==> config.mk <==
export PLATFORM = asap7
export DESIGN_NAME = squash_input_conditioner
export DESIGN_NICKNAME = d
export VERILOG_FILES = /design/src/rtl/squash_input_conditioner.sv
export SDC_FILE = /design/constraint.sdc
export NUM_CORES = 1
export LEC_CHECK = 0
export ABC_CLOCK_PERIOD_IN_PS = 269
export BUFFER_PORTS_ARGS = -buffer_cell BUFx2_ASAP7_75t_R
export CAP_MARGIN = 20
export CORE_UTILIZATION = 30
export CORNER = TC
export CTS_CLUSTER_SIZE = 12
export DETAILED_ROUTE_END_ITERATION = 10
export PLACE_DENSITY_LB_ADDON = 0.25
export SYNTH_ARGS = -nofsm -noshare
export SYNTH_HDL_FRONTEND = slang
export SYNTH_SLANG_ARGS = --single-unit
==> constraint.sdc <==
# times in ps, capacitances in fF
create_clock -name clk -period 269 [get_ports clk]
set_input_delay 0 -clock clk [delete_from_list [all_inputs] [get_ports clk]]
set_output_delay 0 -clock clk [all_outputs]
set_load 1 [all_outputs]
==> src/rtl/squash_input_conditioner.sv <==
// Button front end for the solo_squash core. It synchronises and debounces the four raw
// active-low buttons, then derives the pause latch, the new-game strobe and the up/down keys.
module squash_input_conditioner #(
    parameter int DEBOUNCE_CYCLES = 250000,
    parameter int CNT_W           = 18,
    parameter bit PAUSE_TOGGLE    = 1'b1
) (
    input  logic clk,
    input  logic reset,
    input  logic btn_pause_n,
    input  logic btn_new_game_n,
    input  logic btn_up_n,
    input  logic btn_down_n,
    output logic pause_n,
    output logic new_game_n,
    output logic up_key_n,
    output logic down_key_n
);

    localparam int N_CH    = 4;
    localparam int CH_PAUSE = 0;
    localparam int CH_NEW   = 1;
    localparam int CH_UP    = 2;
    localparam int CH_DOWN  = 3;

    localparam logic [CNT_W-1:0] CNT_LAST = CNT_W'(DEBOUNCE_CYCLES - 1);
    localparam logic [CNT_W-1:0] CNT_ZERO = {CNT_W{1'b0}};
    localparam logic [CNT_W-1:0] CNT_ONE  = {{(CNT_W-1){1'b0}}, 1'b1};

    logic [N_CH-1:0]  raw_s;
    logic [N_CH-1:0]  sync1_r;
    logic [N_CH-1:0]  sync2_r;
    logic [N_CH-1:0]  st_r;
    logic [CNT_W-1:0] cnt_r [N_CH];
    logic [1:0]       st_d_r;
    logic             press_pause_s;
    logic             press_new_s;
    logic             paused_r;

    assign raw_s = {btn_down_n, btn_up_n, btn_new_game_n, btn_pause_n};

    // Two-flop synchroniser for the asynchronous buttons; released level is 1.
    always_ff @(posedge clk) begin
        if (reset) begin
            sync1_r <= 4'b1111;
            sync2_r <= 4'b1111;
        end else begin
            sync1_r <= raw_s;
            sync2_r <= sync1_r;
        end
    end

    // Stability-counter debouncer: a new level is accepted only after it has been
    // seen for DEBOUNCE_CYCLES consecutive cycles; any return to st restarts the count.
    always_ff @(posedge clk) begin
        if (reset) begin
            st_r <= 4'b1111;
            for (int ch = 0; ch < N_CH; ch++) begin
                cnt_r[ch] <= CNT_ZERO;
            end
        end else begin
            for (int ch = 0; ch < N_CH; ch++) begin
                if (sync2_r[ch] == st_r[ch]) begin
                    cnt_r[ch] <= CNT_ZERO;
                end else if (cnt_r[ch] == CNT_LAST) begin
                    st_r[ch]  <= sync2_r[ch];
                    cnt_r[ch] <= CNT_ZERO;
                end else begin
                    cnt_r[ch] <= cnt_r[ch] + CNT_ONE;
                end
            end
        end
    end

    // Delayed copy of the pause and new-game levels for press (falling) edge detection.
    always_ff @(posedge clk) begin
        if (reset) begin
            st_d_r <= 2'b11;
        end else begin
            st_d_r <= {st_r[CH_NEW], st_r[CH_PAUSE]};
        end
    end

    assign press_pause_s = st_d_r[0] & ~st_r[CH_PAUSE];
    assign press_new_s   = st_d_r[1] & ~st_r[CH_NEW];

    // Pause latch: a new-game press always clears it, even when pause is pressed together.
    always_ff @(posedge clk) begin
        if (reset) begin
            paused_r <= 1'b0;
        end else if (press_new_s) begin
            paused_r <= 1'b0;
        end else if (PAUSE_TOGGLE && press_pause_s) begin
            paused_r <= ~paused_r;
        end else begin
            paused_r <= paused_r;
        end
    end

    // Output decode, purely from registered state; up and down lock each other out.
    always_comb begin
        pause_n    = 1'b1;
        new_game_n = 1'b1;
        up_key_n   = 1'b1;
        down_key_n = 1'b1;
        if (PAUSE_TOGGLE) begin
            pause_n = ~paused_r;
        end else begin
            pause_n = st_r[CH_PAUSE];
        end
        new_game_n = ~press_new_s;
        up_key_n   = st_r[CH_UP] | ~st_r[CH_DOWN];
        down_key_n = st_r[CH_DOWN] | ~st_r[CH_UP];
    end

endmodule
==> flow_summary.json, run 1 <==
{
  "syn_avg_cell_area_sq_um": 0.135,
  "htreeDepth": 3,
  "synth.area.top_cells": "DFFHQNx1, AND3x1, NAND2x1",
  "crit_start": "cnt_r[1][3]$_SDFF_PN0_",
  "power_leakage_nw": 66.0,
  "ir_drop_mv": 2.25,
  "pin_count": 10,
  "fp.dieW_microns": 15.4,
  "grt_pass1_wl_microns": 1410,
  "synth_nets": 404,
  "cp_cell_sequence": "OR5x1 -> OR4x1 -> BUFx3 -> OR3x1 -> NAND2x1 -> AND3x1",
  "slew_viol_final": 0,
  "path_delay_family": "simple AND/OR/NAND/NOR gates",
  "m2_length_microns": 394,
  "cts_root_buf": "BUFx4",
  "antenna_left": 0,
  "min_period_over_period": 1.00,
  "m3WireLength_microns": 373,
  "crit_buf_inv": 1,
  "area_delta_synth_final_pct": 21.1,
  "clockBufferDepth": 2,
  "synth_top_area_share": 0.473,
  "n_antenna_cell": 0,
  "wl_microns": 820,
  "slowest_stage": "DFFHQNx1",
  "synth_ff_type": "DFFHQNx1",
  "slowest_delay_ps": 55,
  "wl_m4_microns": 30,
  "clkSlewWorstSetupHoldPaths_ps": 24,
  "ys_types": 20,
  "power.density_nw_per_um2": 9050,
  "slew_headroom": 0.791,
  "violations": "negative setup slack",
  "synth-async-reset-ratio": 0,
  "fin_area_sq_um": 65.0,
  "setup_ws_ps": -1.30,
  "clock_sinks": 87,
  "synthesis.area_sq_um": 53.7,
  "min_from": "btn_pause_n",
  "numCtsBuffers": 9,
  "ys_seq_area_frac": 0.473,
  "critPathArrivalTime_ps": 323,
  "cap_violations": 0,
  "crit_fanout": 6,
  "finClkSkew_ps": 4.04,
  "hold_viol": 0,
  "grt_overflow": 0,
  "r2r-start": "cnt_r[1][3]$_SDFF_PN0_",
  "remaining_drc_errors": 0,
  "hp-class": "primary input to flop",
  "syn_inst": 398,
  "path_class": "flop to flop",
  "fmax_ghz": 3.70,
  "yosys_warnings": 1,
  "cts_tree": "built",
  "drive_above_1_share": 0.339,
  "fin_hold_ws_ps": 6.66,
  "fin_nets": 500,
  "fp.coreArea_sq_um": 176,
  "rsz0062_at_grt": "yes",
  "dpl.cell_count": 558,
  "drt-pass1-iter-count": 3,
  "globalplace.congestion": 0.495,
  "grt_pass1_vias": 3364,
  "die_h_microns": 15.4,
  "routedWlPerCell_microns": 1.38,
  "grt_max_degree": 14,
  "dpl_cell_area_sq_um": 61.9,
  "yosysTopAreaCell": "DFFHQNx1",
  "finalCriticalPeriod_ps": 270,
  "clk_latency_ps": 64,
  "portBuffers": 9,
  "hpwl_microns": 577,
  "vias_per_cell": 5.90,
  "status": "complete, but fails checks",
  "drtIter0Drc": 73,
  "tightest_slew_ps": 66.7,
  "initial_core_util": 0.304,
  "fin_cells": 593,
  "yosysMostFrequentCell": "DFFHQNx1",
  "vias": 3499,
  "yosys-top-cells-count": "DFFHQNx1, AND3x1, NAND2x1",
  "setup_violations": 3,
  "power.total_uw": 588,
  "endpoint_kind": "flop",
  "num_rows": 49,
  "setup_tns_ps": -1.55,
  "critPathRequiredTime_ps": 322,
  "dieArea_sq_um": 236,
  "synth-seq-cells": 87,
  "start_kind": "flop",
  "grt_usage": 0.0464
}
-- worst paths after layout --
path / depth (start not counted) / slack, ps / end
worst min-delay path: 5 / 7 / sync1_r[0]$_SDFF_PP1_
worst max-delay path: 6 / -1 / cnt_r[1][14]$_SDFF_PN0_
worst max register to register: 6 / -1 / cnt_r[1][14]$_SDFF_PN0_
worst min register to register: 1 / 43 / sync2_r[2]$_SDFF_PP1_
-- metal layers --
metal / share of wire / global-route usage
M2: 0.48 / 0.111
M5: 0.027 / 0.0213
M6: 0 / 0
M7: 0 / 0
M3: 0.45 / 0.0831
M4: 0.037 / 0.0129
-- where the power goes --
part	leakage, nW	total [mW]	internal [mW]	switching, mW
Clock	1.30	0.188	0.0673	0.121
Sequential	19.0	0.383	0.382	0.00124
Combinational	45.7	0.0165	0.00883	0.00765
-- sequential cells by signal (all words and copies together), names as in the netlist --
name,count
cnt_r,72
st_r,4
sync1_r,4
sync2_r,4
st_d_r,2
paused_r,1
-- final cells by class --
cell class | instances | area [sq um]
clock inverters | 2 | 0.146
well taps | 98 | 2.86
inverters | 34 | 1.49
flip-flops and latches | 87 | 25.4
fillers | 824 | 111
repair buffers | 93 | 7.84
clock buffers | 10 | 0.991
multi-input cells | 269 | 26.3
-- cells by family after synthesis --
logic type                count (synthesis)  synth area share
buffers and inverters                    43            0.0429
and+or+nand+nor                         232             0.393
DFF                                      87             0.473
AOI/OAI and AO/OA                        16            0.0321
xor gates and xnor gates                 20            0.0598
-- worst register-to-register path: stages, from the launching register on --
cell,delay (ps)
DFFHQNx1,55
OR5x1,54
OR4x1,50
BUFx3,29
OR3x1,34
NAND2x1,13
AND3x1,25
-- stage by stage --
| stage | utilization | setup WS [ps] |
|---|---|---|
| finish | 0.368 | -1.30 |
| global placement | 0.351 | -3.04 |
| global route | 0.368 | -11.2 |
| floorplan | - | -29.0 |
| detailed placement | 0.351 | -6.29 |
| CTS | 0.365 | -1.78 |
-- what timing repair did --
item,in CTS,in global routing
endpoints found under the hold margin,12,0
gates cloned,0,1
setup buffers,2,5
endpoints found under the setup margin,3,20
hold buffers,15,0
gates resized for setup,0,2
pin swaps,2,10
-- layout by cell type, fill, tap and decap left out, drive strengths merged --
cell	synthesis	final
OR5	8	8
NAND2	57	57
OR3	34	34
OR2	24	24
OAI21	11	11
DFFHQN	87	87
NOR2	1	1
OR4	27	27
AND3	65	65
XOR2	13	13
AO21	5	5
INV	34	36
AND2	15	16
XNOR2	7	7
AND4	1	1
BUF	9	103
Note: power is estimated with default switching activity, not from simulation.
==> run 2: changes to the inputs <==
--- a/config.mk
+++ b/config.mk
@@ -12,7 +12,7 @@
 export CORNER = TC
 export CTS_CLUSTER_SIZE = 12
 export DETAILED_ROUTE_END_ITERATION = 10
-export PLACE_DENSITY_LB_ADDON = 0.25
+export PLACE_DENSITY = 0.47
 export SYNTH_ARGS = -nofsm -noshare
 export SYNTH_HDL_FRONTEND = slang
 export SYNTH_SLANG_ARGS = --single-unit
==> run 2 against run 1 <==
  * The run still ends with negative setup slack unresolved
  * Total power rose by 2.0%
  * Final cell count up 0.34%
  * Combinational power barely moved
  * Setup slack worse by 1.6 ps
  * First-iteration DRC count grew 4.1%
  * Core utilization increased by 0.21 points
  * Maximum frequency fell by 0.58%
  * Sequential power barely moved
==> flow_summary.json, run 2 (synthesized netlist as in run 1, its figures left out) <==
{
  "cts_root_buf": "BUFx4",
  "rr_endpoint": "cnt_r[1][14]$_SDFF_PN0_",
  "path_delay_family": "simple AND/OR/NAND/NOR gates",
  "fin_area_sq_um": 65.3,
  "ff2ff_setup_slack_ps": -3,
  "critPathArrivalTime_ps": 323,
  "hold_viol": 0,
  "start_kind": "flop",
  "slowest_delay_ps": 55,
  "r2r-start": "cnt_r[1][4]$_SDFF_PN0_",
  "endpoint_kind": "flop",
  "hpwl_microns": 597,
  "globalplace.congestion": 0.512,
  "crit_start": "cnt_r[1][4]$_SDFF_PN0_",
  "layout_commonest_cell": "DFFHQNx1",
  "initial_core_util": 0.304,
  "setup_violations": 3,
  "clk_latency_ps": 64,
  "vias_per_cell": 5.92,
  "numCtsBuffers": 9,
  "portBuffers": 9,
  "power_leakage_nw": 66.8,
  "fin_hold_ws_ps": 6.29,
  "remaining_drc_errors": 0,
  "drt-pass1-iter-count": 3,
  "area_delta_synth_final_pct": 21.8,
  "htreeDepth": 3,
  "grt_pass1_vias": 3432,
  "dpl_cell_area_sq_um": 62.3,
  "critPathRequiredTime_ps": 320,
  "cp_cell_sequence": "OR5x1 -> OR4x1 -> BUFx3 -> OR3x1 -> NAND2x1 -> AND3x1",
  "violations": "negative setup slack",
  "slew_headroom": 0.724,
  "n_fill_cell": 867,
  "setup_ws_ps": -2.87,
  "crit_buf_inv": 1,
  "clkSlewWorstSetupHoldPaths_ps": 24,
  "fin_nets": 501,
  "crit_end": "cnt_r[1][14]$_SDFF_PN0_",
  "fp.dieW_microns": 15.4,
  "pre_cts_slack_ps": -4.47,
  "power.total_uw": 600,
  "largest_register": "cnt_r",
  "pin_count": 10,
  "status": "complete, but fails checks",
  "slew_viol_final": 0,
  "cp.depth": 6,
  "finalCriticalPeriod_ps": 272,
  "wl_microns": 851,
  "r2r_cells": 6,
  "vias": 3520,
  "crit_fanout": 6,
  "fmax_ghz": 3.68,
  "layout_common_cells": "DFFHQNx1, BUFx3, AND3x1",
  "largest_reg_flops": 72,
  "n_antenna_cell": 0,
  "fp.coreArea_sq_um": 176,
  "die_h_microns": 15.4,
  "cap_violations": 0,
  "path_class": "flop to flop",
  "dieArea_sq_um": 236,
  "grt_max_degree": 14,
  "antenna_left": 0,
  "grt_pass1_wl_microns": 1450,
  "slowest_stage": "DFFHQNx1",
  "ir_drop_mv": 2.37,
  "finClkSkew_ps": 4.51,
  "cts_tree": "built",
  "routedWlPerCell_microns": 1.43,
  "hp-class": "primary input to flop",
  "clockBufferDepth": 2,
  "drtIter0Drc": 76,
  "power.density_nw_per_um2": 9180,
  "tightest_slew_ps": 88.5,
  "drive_above_1_share": 0.342,
  "grt_usage": 0.0472,
  "multiInputGateArea_sq_um": 26.3,
  "num_rows": 49,
  "rsz0062_at_grt": "yes",
  "min_period_over_period": 1.01,
  "grt_overflow": 0,
  "ff_latch_area_sq_um": 25.4,
  "clock_sinks": 87
}
## run 2: worst min-delay path: stages
cell	delay, ps
BUFx2	15
BUFx2	17
BUFx2	17
OR2x2	21
BUFx2	18
## run 2: final cells by class
class | instances | share of cell area
Clock buffer | 12 | 0.0187
Clock inverter | 1 | 0.00112
Inverter | 34 | 0.0228
Multi-Input combinational cell | 269 | 0.403
Sequential cell | 87 | 0.388
Tap cell | 98 | 0.0437
Timing Repair Buffer | 94 | 0.122
## run 2: per-layer routing
layer,part of all wire,wire length (microns),up-vias,GRT usage
M7,0,0,-,0
M6,0,0,0,0
M5,0.026,22,0,0.0205
M4,0.039,33,15,0.0131
M3,0.45,385,73,0.0862
M2,0.48,410,1891,0.112
M1,-,-,1541,-
## run 2: stage by stage
stage	std cells	utilization	TNS (ps)
after CTS	591	0.367	-4.63
after global placement	562	0.353	-2.85
after global routing	595	0.370	-35.6
after floorplan	398	-	-190
final	595	0.370	-6.59
after detailed placement	562	0.353	-7.94
## run 2: power breakdown
part	switching, mW	internal (mW)	leakage (nW)
Sequential	0.00122	0.382	19.0
Clock	0.121	0.0792	1.49
Combinational	0.00782	0.00894	46.3
Total	0.130	0.470	66.8
## run 2: worst min path at each step
stage / start / endpoint / slack (ps) / cells past startpoint
3_3_place_gp: btn_new_game_n / sync1_r[1]$_SDFF_PP1_ / 26 / 2
6_report: btn_new_game_n / sync1_r[1]$_SDFF_PP1_ / 6 / 5
5_1_grt: btn_new_game_n / sync1_r[1]$_SDFF_PP1_ / 1 / 5
4_1_cts: btn_up_n / sync1_r[2]$_SDFF_PP1_ / 4 / 5
3_5_place_dp: btn_up_n / sync1_r[2]$_SDFF_PP1_ / 27 / 2
2_1_floorplan: btn_pause_n / sync1_r[0]$_SDFF_PP1_ / 10 / 1
## run 2: timing repair
| action | CTS | global route |
|---|---|---|
| hold buffers | 15 | 0 |
| cloned | 1 | 0 |
| gates resized for setup | 0 | 3 |
| endpoints found under the hold margin | 11 | 0 |
| setup endpoints to repair | 5 | 14 |
| setup buffers | 0 | 4 |
| pin swaps | 1 | 9 |
==> run 3: changes to the inputs <==
--- a/config.mk
+++ b/config.mk
@@ -8,6 +8,7 @@
 export ABC_CLOCK_PERIOD_IN_PS = 269
 export BUFFER_PORTS_ARGS = -buffer_cell BUFx2_ASAP7_75t_R
 export CAP_MARGIN = 20
+export CORE_ASPECT_RATIO = 1.2
 export CORE_UTILIZATION = 30
 export CORNER = TC
 export CTS_CLUSTER_SIZE = 12
==> run 3 against run 2 <==
  * Sequential cell count is the same
  * First-iteration DRC count fell by 38%
  * Total power fell by 0.11%
  * Final cell count increased by 0.50%
  * The run still ends with negative setup slack unresolved
  * Largest power group unchanged
  * Combinational power about the same
  * Routed wire length shrank 0.82%
  * Clock-buffer cell count did not move
  * Critical path depth unchanged
==> flow_summary.json, run 3 (synthesized netlist as in run 1, its figures left out) <==
{
  "min_to": "sync1_r[0]$_SDFF_PP1_",
  "setup_ws_ps": -3.13,
  "dpl.cell_count": 562,
  "critPathRequiredTime_ps": 321,
  "finalCriticalPeriod_ps": 272,
  "antenna_left": 0,
  "largest_reg_flops": 72,
  "fin_nets": 496,
  "dpl_cell_area_sq_um": 61.9,
  "hold_viol": 0,
  "ff2ff_setup_slack_ps": -3,
  "grt_max_degree": 14,
  "remaining_drc_errors": 0,
  "vias": 3491,
  "ff_latch_area_sq_um": 25.4,
  "hp-class": "primary input to flop",
  "n_antenna_cell": 0,
  "fmax_ghz": 3.67,
  "htreeDepth": 3,
  "clock_sinks": 87,
  "final_core_util": 0.374,
  "wl_microns": 844,
  "clkSlewWorstSetupHoldPaths_ps": 24,
  "n_fill_cell": 843,
  "num_rows": 53,
  "fp.dieW_microns": 14.2,
  "largest_register": "cnt_r",
  "r2r-start": "cnt_r[1][4]$_SDFF_PN0_",
  "power.total_uw": 599,
  "critPathArrivalTime_ps": 324,
  "power_leakage_nw": 65.6,
  "setup_violations": 4,
  "grt_pass1_vias": 3406,
  "layout_common_cells": "DFFHQNx1, AND3x1, BUFx3",
  "clk_latency_ps": 65,
  "layout_commonest_cell": "DFFHQNx1",
  "r2r_cells": 6,
  "cts_root_buf": "BUFx4",
  "routedWlPerCell_microns": 1.41,
  "multiInputGateArea_sq_um": 26.3,
  "start_kind": "flop",
  "vias_per_cell": 5.84,
  "portBuffers": 9,
  "grt_usage": 0.0472,
  "crit_fanout": 6,
  "area_delta_synth_final_pct": 21.3,
  "grt_pass1_wl_microns": 1450,
  "min_period_over_period": 1.01,
  "numCtsBuffers": 9,
  "drtIter0Drc": 47,
  "slew_headroom": 0.790,
  "drive_above_1_share": 0.335,
  "hpwl_microns": 597,
  "drt-pass1-iter-count": 2,
  "fp.coreArea_sq_um": 174,
  "clockBufferDepth": 2,
  "fin_cells": 598,
  "die_h_microns": 16.7,
  "setup_tns_ps": -8.15,
  "grt_overflow": 0,
  "cap_violations": 0,
  "fin_area_sq_um": 65.1,
  "min_path_cells": 5,
  "min_from": "btn_pause_n",
  "rr_endpoint": "cnt_r[1][14]$_SDFF_PN0_",
  "violations": "negative setup slack",
  "tightest_slew_ps": 67.4,
  "status": "complete, but fails checks",
  "endpoint_kind": "flop",
  "path_class": "flop to flop",
  "slew_viol_final": 0,
  "cts_tree": "built",
  "ir_drop_mv": 2.46,
  "finClkSkew_ps": 5.00,
  "pin_count": 10,
  "rsz0062_at_grt": "yes",
  "dieArea_sq_um": 237,
  "initial_core_util": 0.309,
  "globalplace.congestion": 0.507,
  "power.density_nw_per_um2": 9210
}
==> run 3: area by class of cell <==
| class | instances | area share |
|---|---|---|
| clock buffer | 12 | 0.0188 |
| inverter | 34 | 0.0228 |
| timing repair buffer | 89 | 0.116 |
| sequential | 87 | 0.390 |
| tap | 106 | 0.0475 |
| clock inverter | 1 | 0.00112 |
| multi-input combinational | 269 | 0.404 |
==> run 3: power breakdown <==
| part | switching [mW] | internal, mW | leakage [nW] |
|---|---|---|---|
| clock | 0.121 | 0.0792 | 1.49 |
| sequential | 0.00122 | 0.382 | 19.0 |
| combinational | 0.00767 | 0.00881 | 45.1 |
==> run 3: worst max-delay path by stage <==
stage / from / endpoint / slack (ps) / cells past startpoint
after global routing: cnt_r[1][4]$_SDFF_PN0_ / cnt_r[1][12]$_SDFF_PN0_ / -13 / 6
after CTS: cnt_r[1][4]$_SDFF_PN0_ / cnt_r[1][14]$_SDFF_PN0_ / -4 / 6
after floorplan: cnt_r[1][0]$_SDFF_PN0_ / cnt_r[1][15]$_SDFF_PN0_ / -29 / 6
after global placement: cnt_r[1][4]$_SDFF_PN0_ / cnt_r[1][14]$_SDFF_PN0_ / -7 / 6
final: cnt_r[1][4]$_SDFF_PN0_ / cnt_r[1][14]$_SDFF_PN0_ / -3 / 6
after detailed placement: cnt_r[1][4]$_SDFF_PN0_ / cnt_r[1][12]$_SDFF_PN0_ / -10 / 6
==> run 3: per-layer routing <==
metal | vias up | wire length, microns | GRT usage
M7 | - | 0 | 0
M1 | 1531 | - | -
M6 | 0 | 0 | 0
M2 | 1877 | 382 | 0.107
M5 | 0 | 20 | 0.0180
M3 | 64 | 408 | 0.0901
M4 | 19 | 34 | 0.0161
==> run 3: stage by stage <==
stage / setup slack, ps / hold slack [ps]
floorplan: -29.0 / 10.1
global placement: -7.06 / 26.5
detailed placement: -9.75 / 26.4
CTS: -3.82 / 3.80
global route: -13.2 / 2.32
finish: -3.13 / 7.39
==> run 3: what timing repair did <==
item / in CTS / in global routing
setup endpoints to repair: 8 / 21
hold buffers: 15 / 0
resized for setup: 0 / 2
hold endpoints to repair: 12 / 0
pin swaps: 4 / 10
setup buffers: 2 / 5
cloned: 1 / 0
==> run 3: critical path: stages, from the launching register on <==
cell and delay [ps]:
DFFHQNx1 55, OR5x1 54, OR4x1 50, BUFx3 29, OR3x1 35, NAND2x1 12
AND3x1 25
